**src/rtl/tmds_pkg.sv**
```systemverilog
`default_nettype none
// ============================================================================
// Module   : tmds_pkg
// Purpose  : TMDS control tokens, running-disparity type, popcount helper.
// Revision : 1.0 - initial release
// ============================================================================
package tmds_pkg;

  localparam logic [9:0] CTRL_TOKEN_00 = 10'b1101010100;
  localparam logic [9:0] CTRL_TOKEN_01 = 10'b0010101011;
  localparam logic [9:0] CTRL_TOKEN_10 = 10'b0101010100;
  localparam logic [9:0] CTRL_TOKEN_11 = 10'b1010101011;

  typedef logic signed [4:0] disparity_t;

  function automatic logic [3:0] popcount8(input logic [7:0] v);
    logic [3:0] n;
    n = 4'd0;
    for (int i = 0; i < 8; i++) begin
      n = n + {3'b000, v[i]};
    end
    return n;
  endfunction

endpackage
`default_nettype wire

```
**src/rtl/tmds_qm_stage.sv**
```systemverilog
`default_nettype none
// ============================================================================
// Module   : tmds_qm_stage
// Purpose  : Transition-minimising stage: XOR/XNOR chain plus q_m popcounts.
// Revision : 1.0 - initial release
// ============================================================================
module tmds_qm_stage
  import tmds_pkg::*;
(
  input  logic       clk,
  input  logic       rst,
  input  logic [7:0] d_i,
  input  logic [3:0] n1d_i,
  input  logic [1:0] c_i,
  input  logic       den_i,
  output logic [8:0] qm_o,
  output logic [3:0] n1_o,
  output logic [3:0] n0_o,
  output logic [1:0] c_o,
  output logic       den_o
);

  logic       use_xnor;
  logic [8:0] qm_d;
  logic [3:0] n1_d;

  logic [8:0] qm_q;
  logic [3:0] n1_q;
  logic [3:0] n0_q;
  logic [1:0] c_q;
  logic       den_q;

  // XNOR is just XOR with an inverted term, so one chain serves both modes.
  always_comb begin
    use_xnor = (n1d_i > 4'd4) || ((n1d_i == 4'd4) && !d_i[0]);
    qm_d     = 9'd0;
    qm_d[0]  = d_i[0];
    for (int i = 1; i < 8; i++) begin
      qm_d[i] = qm_d[i-1] ^ d_i[i] ^ use_xnor;
    end
    qm_d[8] = ~use_xnor;
    n1_d    = popcount8(qm_d[7:0]);
  end

  always_ff @(posedge clk) begin
    if (rst) begin
      qm_q  <= 9'd0;
      n1_q  <= 4'd0;
      n0_q  <= 4'd8;
      c_q   <= 2'b00;
      den_q <= 1'b0;
    end else begin
      qm_q  <= qm_d;
      n1_q  <= n1_d;
      n0_q  <= 4'd8 - n1_d;
      c_q   <= c_i;
      den_q <= den_i;
    end
  end

  assign qm_o  = qm_q;
  assign n1_o  = n1_q;
  assign n0_o  = n0_q;
  assign c_o   = c_q;
  assign den_o = den_q;

endmodule
`default_nettype wire

```
**src/rtl/tmds_encoder.sv**
```systemverilog
`default_nettype none
// ============================================================================
// Module   : tmds_encoder
// Purpose  : 3-stage DVI TMDS channel encoder (8b data / 2b control -> 10b).
//            Optional macro TMDS_ENCODER_DISPARITY_OUT_EN exposes the running
//            disparity as an extra output.
// Revision : 1.0 - initial release
// ============================================================================
module tmds_encoder
  import tmds_pkg::*;
(
  input  logic       clk,
  input  logic       rst,
  input  logic [1:0] c,
  input  logic [7:0] d,
  input  logic       den,
  output logic [9:0] q
`ifdef TMDS_ENCODER_DISPARITY_OUT_EN
  ,
  output disparity_t disparity
`endif
);

  logic [1:0] c_s1_q;
  logic [7:0] d_s1_q;
  logic       den_s1_q;
  logic [3:0] n1d_s1_q;

  logic [8:0] qm_s2;
  logic [3:0] n1_s2;
  logic [3:0] n0_s2;
  logic [1:0] c_s2;
  logic       den_s2;

  logic [9:0] q_d;
  logic [9:0] q_q;
  disparity_t cnt_d;
  disparity_t cnt_q;
  disparity_t bal;
  disparity_t delta;

  always_ff @(posedge clk) begin
    if (rst) begin
      c_s1_q   <= 2'b00;
      d_s1_q   <= 8'd0;
      den_s1_q <= 1'b0;
      n1d_s1_q <= 4'd0;
    end else begin
      c_s1_q   <= c;
      d_s1_q   <= d;
      den_s1_q <= den;
      n1d_s1_q <= popcount8(d);
    end
  end

  tmds_qm_stage u_qm_stage (
    .clk   (clk),
    .rst   (rst),
    .d_i   (d_s1_q),
    .n1d_i (n1d_s1_q),
    .c_i   (c_s1_q),
    .den_i (den_s1_q),
    .qm_o  (qm_s2),
    .n1_o  (n1_s2),
    .n0_o  (n0_s2),
    .c_o   (c_s2),
    .den_o (den_s2)
  );

  // In the middle branch both cnt and bal are non-zero, so sign bits decide.
  always_comb begin
    bal   = $signed({1'b0, n1_s2}) - $signed({1'b0, n0_s2});
    delta = 5'sd0;
    q_d   = CTRL_TOKEN_00;
    cnt_d = 5'sd0;
    if (!den_s2) begin
      unique case (c_s2)
        2'b00:   q_d = CTRL_TOKEN_00;
        2'b01:   q_d = CTRL_TOKEN_01;
        2'b10:   q_d = CTRL_TOKEN_10;
        default: q_d = CTRL_TOKEN_11;
      endcase
    end else begin
      if ((cnt_q == 5'sd0) || (bal == 5'sd0)) begin
        q_d   = {~qm_s2[8], qm_s2[8], qm_s2[8] ? qm_s2[7:0] : ~qm_s2[7:0]};
        delta = qm_s2[8] ? bal : -bal;
      end else if (cnt_q[4] == bal[4]) begin
        q_d   = {1'b1, qm_s2[8], ~qm_s2[7:0]};
        delta = (qm_s2[8] ? 5'sd2 : 5'sd0) - bal;
      end else begin
        q_d   = {1'b0, qm_s2[8], qm_s2[7:0]};
        delta = bal - (qm_s2[8] ? 5'sd0 : 5'sd2);
      end
      cnt_d = cnt_q + delta;
    end
  end

  always_ff @(posedge clk) begin
    if (rst) begin
      q_q   <= CTRL_TOKEN_00;
      cnt_q <= 5'sd0;
    end else begin
      q_q   <= q_d;
      cnt_q <= cnt_d;
    end
  end

  assign q = q_q;
`ifdef TMDS_ENCODER_DISPARITY_OUT_EN
  assign disparity = cnt_q;
`endif

endmodule
`default_nettype wire

```
**config.mk**
```make
export PLATFORM = ihp-sg13g2
export DESIGN_NAME = tmds_encoder
export DESIGN_NICKNAME = d
export VERILOG_FILES = /design/src/rtl/tmds_pkg.sv /design/src/rtl/tmds_qm_stage.sv /design/src/rtl/tmds_encoder.sv
export SDC_FILE = /design/constraint.sdc
export NUM_CORES = 1
export LEC_CHECK = 0
export ABC_AREA = 1
export BUFFER_PORTS_ARGS = -buffer_cell sg13g2_buf_2
export CAP_MARGIN = 10
export CORE_ASPECT_RATIO = 1.25
export CORE_MARGIN = 24
export CORE_UTILIZATION = 29
export CTS_BUF_LIST = sg13g2_buf_4
export DETAILED_ROUTE_END_ITERATION = 16
export PLACE_DENSITY = 0.53
export SYNTH_ARGS = -nofsm -noshare
export SYNTH_HDL_FRONTEND = slang
export SYNTH_SLANG_ARGS = --single-unit
export TNS_END_PERCENT = 10
```
**constraint.sdc**
```tcl
create_clock -name clk -period 1.85 [get_ports clk]
set_input_delay 0.4625 -clock clk [delete_from_list [all_inputs] [get_ports clk]]
set_output_delay 0.4625 -clock clk [all_outputs]
set_load 0.03 [all_outputs]
```
==> Word level (Yosys, flattened, before mapping) <==
Cells that the tools add are included.
{ "word_totals": {"inputBits": 13, "mem_count": 0, "mem_bits_ro": 0, "register_bits": 50, "latchBits": 0, "elab_cells": 73, "ramBits": 0, "out_inout_bits": 10} }
{ "op_classes": {"div": 0, "n_lt_le_gt_ge": 1, "n_shift": 0, "n_eq_ne": 4, "reduce_logical": 8, "mul": 0, "n_bitwise": 18, "muxes": 11, "add_sub_neg": 20} }
{ "op_table": {"columns": ["op", "count"], "rows": [
  ["$add A4 B1 Y4", 10],
  ["$mux W10", 3],
  ["$pmux W10 S3", 1],
  ["$mux W5", 4],
  ["$xor A1 B1 Y1", 14],
  ["$logic_not A5 Y1", 2],
  ["$mux W8", 1],
  ["$not A8 Y8", 1],
  ["$add A5 B5 Y5", 1],
  ["$neg A5 Y5", 1],
  ["$sub A3 B5 Y5", 1],
  ["$sub A4 B4 Y5", 1],
  ["$sub A5 B3 Y5", 1],
  ["$add A1 B1 Y2", 2],
  ["$add A3 B1 Y4", 1],
  ["$eq A4 B3 Y1 const B", 1],
  ["$gt A4 B3 Y1 const B", 1],
  ["$mux W2", 2],
  ["$sub A4 B4 Y4 const A", 1],
  ["$add A2 B1 Y3", 1],
  ["$not A1 Y1", 3],
  ["$eq A2 B1 Y1 const B", 1],
  ["$eq A2 B2 Y1 const B", 1],
  ["$logic_not A2 Y1", 1],
  ["5 further kinds", 6]
]} }

==> Depth between registers and ports, before layout <==
Gate-level depths: netlist of run 1.
{ "logic_depth": {"ltp_word": 18, "ltp_mapped": 19, "ltp_nobuf": 19} }

==> By module <==
A second synthesis of run 1 with hierarchy kept.
{ "hier_totals": {"hier_cells": 367, "hier_area_um2": 5243.6} }
{ "modules_own_cells": {"columns": ["module", "area_per_inst_um2", "seq_area_each_um2", "cells_each", "instances"], "rows": [
  ["tmds_encoder", 3242.3, 1469.7, 226, 1],
  ["tmds_qm_stage", 2001.3, 930.8, 141, 1]
]} }

==> Worst setup path after synthesis of run 1 <==
Ideal clock, no wire load.
{ "synth_timing": {"path_kind": "input-to-reg", "from": "input d[0]", "to": "register n1d_s1_q[2]", "cell_stages": 12, "arrival_ps": 1514, "t_required_ps": 1726, "setup_slack_ps": 212, "path_cell_list": "xnor2_1 > xnor2_1 > nand2_1 > nor2b_1 > xnor2_1 > nand2_1 > nor2b_1 > xnor2_1 > nor2_1 > nand2_1 > o21ai_1 > a21oi_1"} }
{ "synth_between": {"elab_chain_len": 7} }
{ "synth_rtl": {"columns": ["item", "line", "source"], "rows": [
  ["start: declaration", "tmds_encoder.sv:15", "input logic [7:0] d,"],
  ["$add A1 B1 Y2", "tmds_pkg.sv:20", "n = n + {3'b000, v[i]};"],
  ["$add A2 B1 Y3", "tmds_pkg.sv:20", null],
  ["$add A3 B1 Y4", "tmds_pkg.sv:20", null],
  ["$add A4 B1 Y4 (4 in a row)", "tmds_pkg.sv:20", null],
  ["end signal: assignment", "tmds_encoder.sv:52", "n1d_s1_q <= popcount8(d);"],
  ["end: declaration", "tmds_encoder.sv:27", "logic [3:0] n1d_s1_q;"]
]} }
No other way between the ends.
A chain may end at the register's enable or synchronous reset.

==> Worst setup path after layout of run 1 <==
{ "layout_timing": {"from": "register d_s1_q[0]", "to": "register u_qm_stage.n0_q[1], in the netlist u_qm_stage.n0_o[1]"} }
{ "layout_between": {"elab_chain_len": 18} }
{ "layout_rtl": {"columns": ["item", "line", "source"], "rows": [
  ["start: declaration", "tmds_encoder.sv:25", "logic [7:0] d_s1_q;"],
  ["start signal: assignment", "tmds_encoder.sv:45", "d_s1_q <= 8'd0;"],
  ["start signal: assignment", "tmds_encoder.sv:50", "d_s1_q <= d;"],
  ["branches (longest 16 deep; another with $add A4 B1 Y4)", null, null],
  ["$add A4 B1 Y4 *", "tmds_pkg.sv:20", null],
  ["$sub A4 B4 Y4 *", "tmds_qm_stage.sv:55", "n0_q <= 4'd8 - n1_d;"],
  ["end signal: assignment", "tmds_qm_stage.sv:55", null],
  ["end: declaration", "tmds_qm_stage.sv:29", "logic [3:0] n0_q;"]
]} }
Every way passes the cells marked *.

==> results.cfg, run 1 <==
[run_status]
status = finished, final reports clean

[clock_tree]
cts_made_buffers = 9
clk_latency_ns = 0.23
cts_max_path_buffers = 2
cts_root_buf = sg13g2_buf_4
clock_sinks = 47
hold_fix_buffers_cts = 0
ctsHtreeMaxLevel = 3
clk_transition_reported_paths_ns = 0.04
tritoncts_clock_tree = done

[floorplan]
ioPinCount = 23
well_tap_count = 0
die-width_um = 161
die-height_um = 190
fp.coreArea_mm2 = 0.0154
core.rowCount = 36
floorplan.initialDensity = 0.302
die_area_mm2 = 0.0306

[routing]
num_vias = 2013
metal3WireLength_um = 2510
drt-total-wl_um = 6760
wl_cell_um = 16.8
drtPass1Iterations = 4
routedLengthmetal2_um = 4120
drc = 0
antenna_violating_nets_post_route = 0
drt_iter0_markers = 67
route.metal4.wl_um = 129
vias_per_cell = 5.02

[place]
dp_slack_ns = 0.0194
dp_cells = 381
port_buffers = 22
dpl_cell_area_mm2 = 0.00523
gp_routability_congestion = 0.486
detailedPlacementHpwl_um = 5360

[synth]
syn_inst = 307
synth-simple-area-share = 0.275
netlist_area_pre_place_mm2 = 0.00466
synth_area_leader_cell = sg13g2_dfrbpq_1
synth-seq-cells = 47
synth-seq-area-share = 0.494
synth_top_cells_by_area = sg13g2_dfrbpq_1 (49%), sg13g2_nand2_1 (8.1%), sg13g2_xnor2_1 (7.2%)
xor_xnor_portion_of_the_synthesized_cell_area = 0.106
post_synth_num_cell_types = 27
yosysWarnings = 1
syn_area_per_cell_um2 = 15.2
synth_largest_type_area_fraction = 0.494
synth_compound_gate_area_share = 0.0767
synth_comb_area_leader = simple AND/OR/NAND/NOR gates
post_synth_mux_area_share = 0

[worst_hold_path]
worstHoldPathType = reg -> reg
hold_path_startpoint = den_s1_q
timing.hold.worst_endpoint = u_qm_stage.den_o
hold_crit_depth = 1

[global_routing]
grt.overflow.total = 0
number_of_global_route_vias_before_repair = 1894
grt_antenna_before_repair = 0
grt_start_max_net_pins = 9
groute.usage.overall = 0.0316
grt_first_pass_wirelength_um = 10900

[power_and_ir_drop]
finalPower_mw = 3.23
power_leakage_nw = 631
pwr_density_cell_mw_per_mm2 = 589
highest_ir_drop_seen_on_vdd_mv = 31.7

[flow_run]
max_cap_viol_count = 0

[final_layout]
utilization = 0.356
drive_above_1_share = 0.150
multi_input_area_mm2 = 0.00217
areaGrowthSynthToFinish_pct = 17.7
ff_latch_area_mm2 = 0.00231
final_area_mm2 = 0.00548
n_antenna_cell = 0
final_cell_count_no_fill = 401
fillers = 1052
final_nets = 415

[sta]
post_route_fraction_of_the_period_consumed_by_the_critical_path = 0.925
worst_slew_margin_rel = 0.903
layout_setup_ws_ns = 0.138
max_slew.worst_pin.slew_ns = 0.244
fanout_violations = 0
final_max_slew_viol_count = 0
finalHoldViolations = 0
unrepaired_setup_endpoints_after_global_routing = true
achievable-frequency_ghz = 0.584
final.setup_skew_ns = 0.00387
final_period_minus_worst_setup_slack_ns = 1.71
setup_violations = 0

[setup_path]
worstPathMaxFanout = 8
rr_worst_depth = 14
cp-start-kind = flop
end_kind = flop
critical_path.reg2reg.startpoint = d_s1_q[0]
crit_required_ns = 1.95
crit_type = reg -> reg
timing.critical_path.arrival_ns = 1.81
regToRegSetupSlack_ns = 0.14
end_of_the_worst_register_to_register_path = u_qm_stage.n0_o[1]
[cell usage in the layout, fill, tap and decap left out]
cell type,count
sg13g2_a21o_1,2
sg13g2_a21oi_1,12
sg13g2_a21oi_2,2
sg13g2_a221oi_1,5
sg13g2_and2_1,6
sg13g2_buf_1,18
sg13g2_buf_2,24
sg13g2_buf_4,9
sg13g2_dfrbpq_1,45
sg13g2_dfrbpq_2,2
sg13g2_inv_1,29
sg13g2_inv_2,4
sg13g2_nand2_1,50
sg13g2_nand2_2,10
sg13g2_nand2b_1,4
sg13g2_nand3_1,16
sg13g2_nand3b_1,2
sg13g2_nand4_1,2
sg13g2_nor2_1,33
sg13g2_nor2_2,3
sg13g2_nor2b_1,17
sg13g2_nor2b_2,4
sg13g2_nor3_1,3
sg13g2_nor3_2,2
sg13g2_nor4_1,1
sg13g2_o21ai_1,14
sg13g2_or2_1,1
sg13g2_tiehi,47
sg13g2_xnor2_1,23
sg13g2_xor2_1,11
[cell families after synthesis]
family,Yosys count
AOI/OAI and AO/OA,35
xor gates and xnor gates,34
buffers and inverters,36
DFF,47
other,1
and+or+nand+nor,154
[metrics by stage]
step	hold WS, ns	setup TNS [ns]
after detailed placement	0.251	0
final	0.261	0
after floorplan	0.246	0
after global placement	0.249	0
after CTS	0.262	0
after global routing	0.268	-0.0280
[layout make-up]
type                            instances  share of cell area
Clock buffer                            9              0.0238
Clock inverter                          1            0.000993
Inverter                               32              0.0331
Multi-Input combinational cell        223               0.396
Sequential cell                        47               0.421
Tie cell                               47              0.0622
Timing Repair Buffer                   42              0.0636
[flip-flops by register name, indices dropped and copies added, names as in the netlist]
name,count
c_s1_q,2
d_s1_q,8
q,10
u_qm_stage.c_o,2
u_qm_stage.n1_o,3
u_qm_stage.den_o,1
n1d_s1_q,4
u_qm_stage.qm_o,9
cnt_q,4
u_qm_stage.n0_o,3
den_s1_q,1
[routing by layer]
metal | vias up | global-route usage | part of all wire
Metal2 | 831 | 0.0864 | 0.61
Metal1 | 1155 | - | -
Metal4 | 0 | 0 | 0.019
Metal3 | 27 | 0.0447 | 0.37
Metal5 | - | 0 | 0
[worst max-delay path: stages, from the launching register on]
cell,delay (ns)
sg13g2_dfrbpq_2,0.22
sg13g2_nand3_1,0.11
sg13g2_nand2_2,0.07
sg13g2_nand2_2,0.12
sg13g2_nand2_1,0.07
sg13g2_nand3_1,0.11
sg13g2_nand3_1,0.10
sg13g2_nand2_1,0.08
sg13g2_nand2_2,0.07
sg13g2_nand3_1,0.11
sg13g2_a21oi_2,0.16
sg13g2_xnor2_1,0.14
sg13g2_buf_1,0.11
sg13g2_nor2_1,0.04
sg13g2_nor3_1,0.07
[cells in the mapped netlist, drive strengths merged]
library cell / count
o21ai: 14
nand2b: 4
xor2: 11
nand4: 2
nor4: 1
nand2: 60
and2: 6
nand3: 16
nand3b: 2
dfrbpq: 47
a21o: 2
a21oi: 14
nor2b: 21
a221oi: 5
or2: 1
tiehi: 1
buf: 4
nor3: 5
xnor2: 23
nor2: 36
inv: 32
[repair_timing]
item | 4_1_cts | 5_1_grt
gates resized for setup | 0 | 11
endpoints found under the setup margin | 0 | 8
setup buffers | 0 | 10
[worst max path at each step]
stage,from,to
floorplan,d[0],n1d_s1_q[2]
global placement,d[0],n1d_s1_q[2]
detailed placement,d[0],n1d_s1_q[2]
CTS,d_s1_q[0],u_qm_stage.n0_o[2]
global route,d_s1_q[0],u_qm_stage.n0_o[2]
finish,d_s1_q[0],u_qm_stage.n0_o[1]
[where the power goes]
group | internal, mW | switching [mW]
Combinational | 0.557 | 0.712
Clock | 0.180 | 0.206
Sequential | 1.53 | 0.0424
Power figures use the tool's default switching activity.
==> inputs of run 2 (changes only) <==
--- a/config.mk
+++ b/config.mk
@@ -6,14 +6,16 @@
 export NUM_CORES = 1
 export LEC_CHECK = 0
 export ABC_AREA = 1
-export BUFFER_PORTS_ARGS = -buffer_cell sg13g2_buf_2
 export CAP_MARGIN = 10
 export CORE_ASPECT_RATIO = 1.25
 export CORE_MARGIN = 24
 export CORE_UTILIZATION = 29
 export CTS_BUF_LIST = sg13g2_buf_4
 export DETAILED_ROUTE_END_ITERATION = 16
-export PLACE_DENSITY = 0.53
+export DONT_BUFFER_PORTS = 1
+export PLACE_DENSITY = 0.51
+export RECOVER_POWER = 100
+export SKIP_LAST_GASP = 1
 export SYNTH_ARGS = -nofsm -noshare
 export SYNTH_HDL_FRONTEND = slang
 export SYNTH_SLANG_ARGS = --single-unit
==> run 2 against run 1 <==
Die area unchanged. Routed wire length is 0.18% lower. Total power fell by 2.5%. Hold slack got worse by 0.0018 ns. Cell count shrank 6.2%. Critical path type unchanged. Critical endpoint is now cnt_q[3]. Highest routed layer unchanged.
==> results.cfg, run 2 (synthesis results as in run 1) <==
[run_status]
status = finished, final reports clean

[setup_path]
cp_cell_sequence = nor2b_1, nand2b_1, and2_1, nor2_1, nor2_1, or2_1, nand2_1, inv_2, nand2_1, o21ai_1, xor2_1, nand2_2, nand3_1, nand2_1, nor2_1
worstPathMaxFanout = 4
timing.critical_path.arrival_ns = 1.86
end_kind = flop
cp-start-kind = flop
crit_required_ns = 1.96
critPathSlowestCell = sg13g2_dfrbpq_1
crit_path_max_incr_delay_ns = 0.19
crit_type = reg -> reg

[sta]
final_max_slew_viol_count = 0
final_period_minus_worst_setup_slack_ns = 1.75
fanout_violations = 0
achievable-frequency_ghz = 0.571
fin_setup_tns_ns = 0
finalHoldViolations = 0
final.setup_skew_ns = 0.00167
unrepaired_setup_endpoints_after_global_routing = true
max_slew.worst_pin.slew_ns = 0.228
worst_slew_margin_rel = 0.909
setup_violations = 0
post_route_fraction_of_the_period_consumed_by_the_critical_path = 0.947

[power_and_ir_drop]
intPower_mw = 2.22
pwr_density_cell_mw_per_mm2 = 602
switching_power_mw = 0.931
power_leakage_nw = 645
comb_power_share = 0.372
sw_frac_of_total = 0.296
pwr-share-seq = 0.505
highest_ir_drop_seen_on_vdd_mv = 20.9
clock_power_share = 0.123
finalPower_mw = 3.15

[floorplan]
die-height_um = 190
die-width_um = 161
core.rowCount = 36
ioPinCount = 23
die_area_mm2 = 0.0306
well_tap_count = 0
floorplan.initialDensity = 0.302
fp.coreArea_mm2 = 0.0154

[global_routing]
number_of_global_route_vias_before_repair = 1881
grt_start_max_net_pins = 36
grt.overflow.total = 0
grt_antenna_before_repair = 0
grt_first_pass_wirelength_um = 10900
groute.usage.overall = 0.0318

[final_layout]
final_nets = 390
final_cell_count_no_fill = 376
areaGrowthSynthToFinish_pct = 12.3
drive_above_1_share = 0.0771
n_antenna_cell = 0
most_common_cell_after_layout_fill_and_taps_aside = sg13g2_nand2_1
largest_register_ff_count = 10
layout_common_cells = sg13g2_nand2_1 (53), sg13g2_tiehi (47), sg13g2_dfrbpq_1 (45), sg13g2_nor2_1 (35), sg13g2_inv_1 (29)

[place]
port_buffers = 0
detailedPlacementHpwl_um = 5360
dp_cells = 360
gp_routability_congestion = 0.491

[flow_run]
max_cap_viol_count = 0

[routing]
drt_iter0_markers = 48
num_vias = 1884
drtPass1Iterations = 4
antenna_violating_nets_post_route = 0
vias_per_cell = 5.01
drt-total-wl_um = 6740
drc = 0
wl_cell_um = 17.9

[clock_tree]
cts_max_path_buffers = 2
clk_latency_ns = 0.23
hold_fix_buffers_cts = 0
cts_made_buffers = 9
cts_root_buf = sg13g2_buf_4
ctsHtreeMaxLevel = 3
tritoncts_clock_tree = done
clk_transition_reported_paths_ns = 0.04
clock_sinks = 47

[worst_hold_path]
worstHoldPathType = reg -> reg
==> run 2: cell types whose count changed in the layout (fill, tap and decap cells not counted), sizes merged <==
| cell | before | now |
|---|---|---|
| buf | 51 | 26 |
==> run 2: path summary, 6_finish.rpt <==
check | startpoint | to | slack [ns] | cells past startpoint
max | u_qm_stage.n0_o[1] | cnt_q[3] | 0.1 | 15
min | den_s1_q | u_qm_stage.den_o | 0.26 | 1
max reg2reg | u_qm_stage.n0_o[1] | cnt_q[3] | 0.1 | 15
min reg2reg | den_s1_q | u_qm_stage.den_o | 0.26 | 1
==> run 2: critical path: cells and delay by family, from the launching register on <==
family	cells	cell delay [ns]
AOI/OAI and AO/OA	1	0.17
xor gates and xnor gates	1	0.18
buffers and inverters	1	0.06
DFF	1	0.19
and+or+nand+nor	12	1.02
==> run 2: cell type report <==
class / count / area [µm²]
multi-input cells: 223 / 2130
clock buffers: 9 / 131
clock inverters: 1 / 5.44
flip-flops and latches: 47 / 2310
repair buffers: 17 / 131
inverters: 32 / 181
fillers: 1050 / 10200
tie cells: 47 / 341
==> run 2: metal layers <==
layer / GRT usage / up-vias / wire length, µm
Metal1: - / 1102 / -
Metal4: 0.000147 / 0 / 68
Metal2: 0.0845 / 769 / 4110
Metal5: 0 / - / 0
Metal3: 0.0466 / 13 / 2560
==> run 2: what timing repair did <==
| item | in CTS | in global routing |
|---|---|---|
| resized for setup | 0 | 4 |
| setup buffers | 0 | 6 |
| endpoints found under the setup margin | 0 | 13 |
==> run 2: stage by stage <==
| step | utilization | instance area, µm² | setup WS (ns) | hold WS [ns] |
|---|---|---|---|---|
| 6_report | 0.339 | 5230 | 0.0974 | 0.259 |
| 5_1_grt | 0.339 | 5230 | -0.0551 | 0.273 |
| 4_1_cts | 0.335 | 5170 | 0.0661 | 0.264 |
| 3_5_place_dp | 0.327 | 5030 | 0.0879 | 0.251 |
| 3_3_place_gp | 0.327 | 5030 | 0.116 | 0.250 |
| 2_1_floorplan | - | 4990 | 0.212 | 0.246 |
==> run 2: power by group through the flow <==
stage	registers [mW]	logic, mW	clock network, mW
2_1_floorplan	1.60	0.969	0
3_3_place_gp	1.61	1.12	0
3_5_place_dp	1.61	1.15	0
4_1_cts	1.59	1.15	0.411
5_1_grt	1.60	1.31	0.451
6_report	1.59	1.17	0.388
==> inputs of run 3 (changes only) <==
--- a/config.mk
+++ b/config.mk
@@ -6,14 +6,13 @@
 export NUM_CORES = 1
 export LEC_CHECK = 0
 export ABC_AREA = 1
-export CAP_MARGIN = 10
+export BUFFER_PORTS_ARGS = -buffer_cell sg13g2_buf_2
 export CORE_ASPECT_RATIO = 1.25
 export CORE_MARGIN = 24
 export CORE_UTILIZATION = 29
 export CTS_BUF_LIST = sg13g2_buf_4
 export DETAILED_ROUTE_END_ITERATION = 16
-export DONT_BUFFER_PORTS = 1
-export PLACE_DENSITY = 0.51
+export PLACE_DENSITY = 0.53
 export RECOVER_POWER = 100
 export SKIP_LAST_GASP = 1
 export SYNTH_ARGS = -nofsm -noshare
==> run 3 against run 2 <==
Die area unchanged. Combinational power increased by 9%. Sequential share of layout area decreased by 2.0 points. Fmax increased by 2.9%. Sequential cell count unchanged. Global-route usage about the same.
==> results.cfg, run 3 (synthesis results as in run 1) <==
[routing]
drt-total-wl_um = 6750
wl_cell_um = 16.8
vias_per_cell = 5.02
metal3WireLength_um = 2500
routedLengthmetal2_um = 4090
drt_iter0_markers = 58
drc = 0
antenna_violating_nets_post_route = 0
drtPass1Iterations = 4
num_vias = 2014
route.metal4.wl_um = 167

[floorplan]
core.rowCount = 36
die-width_um = 161
ioPinCount = 23
fp.coreArea_mm2 = 0.0154
die_area_mm2 = 0.0306
well_tap_count = 0
floorplan.initialDensity = 0.302
die-height_um = 190

[power_and_ir_drop]
power_leakage_nw = 631
finalPower_mw = 3.23
intPower_mw = 2.27
pwr-share-seq = 0.487
pwr_density_cell_mw_per_mm2 = 589
sw_frac_of_total = 0.297
comb_power_share = 0.393
highest_ir_drop_seen_on_vdd_mv = 31.7
switching_power_mw = 0.960
clock_power_share = 0.120

[setup_path]
cp_cell_sequence = nand3_1, nand2_2, nand2_2, nand2_1, nand3_1, nand3_1, nand2_1, nand2_2, nand3_1, a21oi_2, xnor2_1, buf_1, nor2_1, nor3_1
critPathBufInv = 1
crit_path_frequent_cell = sg13g2_nand3_1
crit_required_ns = 1.95
crit_type = reg -> reg
cp-start-kind = flop
end_kind = flop
worstPathMaxFanout = 8
crit_path_max_incr_delay_ns = 0.21
cp_top_family = simple AND/OR/NAND/NOR gates
timing.critical_path.arrival_ns = 1.81
worst-path-stages = 14
critPathSlowestCell = sg13g2_dfrbpq_2
rr_worst_depth = 14

[flow_run]
max_cap_viol_count = 0

[sta]
final_max_slew_viol_count = 0
finalHoldViolations = 0
final_period_minus_worst_setup_slack_ns = 1.70
achievable-frequency_ghz = 0.587
fanout_violations = 0
setup_violations = 0
max_slew.worst_pin.slew_ns = 0.244
unrepaired_setup_endpoints_after_global_routing = true
layout_setup_ws_ns = 0.146
final.setup_skew_ns = 0.00391
worst_slew_margin_rel = 0.903
post_route_fraction_of_the_period_consumed_by_the_critical_path = 0.921

[clock_tree]
cts_root_buf = sg13g2_buf_4
clk_transition_reported_paths_ns = 0.04
ctsHtreeMaxLevel = 3
cts_max_path_buffers = 2
cts_made_buffers = 9
clock_sinks = 47
clk_latency_ns = 0.23
tritoncts_clock_tree = done

[place]
gp_routability_congestion = 0.486
port_buffers = 22
dp_slack_ns = 0.0194
dp_cells = 381
detailedPlacementHpwl_um = 5360

[global_routing]
grt_start_max_net_pins = 9
grt.overflow.total = 0
groute.usage.overall = 0.0316
number_of_global_route_vias_before_repair = 1894
grt_antenna_before_repair = 0
grt_first_pass_wirelength_um = 10900

[final_layout]
areaGrowthSynthToFinish_pct = 17.7
final_nets = 415
drive_above_1_share = 0.150
most_common_cell_after_layout_fill_and_taps_aside = sg13g2_nand2_1
final_cell_count_no_fill = 401
largest_register_ff_count = 10
n_antenna_cell = 0
layout_common_cells = sg13g2_nand2_1 (50), sg13g2_tiehi (47), sg13g2_dfrbpq_1 (45), sg13g2_nor2_1 (33), sg13g2_inv_1 (29)

[worst_hold_path]
worstHoldPathType = reg -> reg
hold_crit_depth = 1

[run_status]
status = finished, final reports clean
run 3: cell count changes in the layout (fill, tap and decap cells not counted):
cell,previous run,this run
sg13g2_buf_4,10,9
sg13g2_nor2b_2,3,4
sg13g2_nand2_2,7,10
sg13g2_buf_1,16,18
sg13g2_nor2b_1,18,17
sg13g2_nor3_1,4,3
sg13g2_nand2_1,53,50
sg13g2_nor2_2,1,3
sg13g2_nor3_2,1,2
sg13g2_a21oi_2,1,2
sg13g2_nor2_1,35,33
sg13g2_buf_2,0,24
sg13g2_a21oi_1,13,12
run 3: stage by stage:
stage | hold slack, ns | setup TNS, ns | util | instance area (µm²)
2_1_floorplan | 0.246 | 0 | - | 4990
3_3_place_gp | 0.249 | 0 | 0.339 | 5230
3_5_place_dp | 0.251 | 0 | 0.339 | 5230
4_1_cts | 0.262 | 0 | 0.348 | 5370
5_1_grt | 0.268 | -0.0280 | 0.356 | 5480
6_report | 0.261 | 0 | 0.356 | 5480
run 3: routing by layer:
metal / track usage / vias up / part of all wire
Metal1: - / 1155 / -
Metal2: 0.0864 / 829 / 0.60
Metal3: 0.0447 / 30 / 0.37
Metal4: 0 / 0 / 0.025
Metal5: 0 / - / 0
run 3: power groups by stage:
stage,registers [mW],clock network [mW],logic (mW)
after global routing,1.58,0.447,1.42
final,1.57,0.386,1.27
after floorplan,1.60,0,0.969
after CTS,1.57,0.415,1.18
after detailed placement,1.59,0,1.17
after global placement,1.59,0,1.15
run 3: worst paths after layout:
| check | startpoint | end | slack, ns |
|---|---|---|---|
| worst min register to register | den_s1_q | u_qm_stage.den_o | 0.26 |
| worst min-delay path | den_s1_q | u_qm_stage.den_o | 0.26 |
| worst max register to register | d_s1_q[0] | u_qm_stage.n0_o[1] | 0.15 |
| worst max-delay path | d_s1_q[0] | u_qm_stage.n0_o[1] | 0.15 |
run 3: what timing repair did:
| item | in CTS | in global routing |
|---|---|---|
| hold buffers | 0 | 0 |
| setup endpoints to repair | 0 | 8 |
| setup buffers | 0 | 10 |
| resized for setup | 0 | 11 |
run 3: cell type report:
cell class              count  area, µm²
repair buffers             42        348
inverters                  32        181
flip-flops and latches     47       2310
multi-input cells         223       2170
tie cells                  47        341
clock inverters             1       5.44
clock buffers               9        131
fillers                  1052       9930
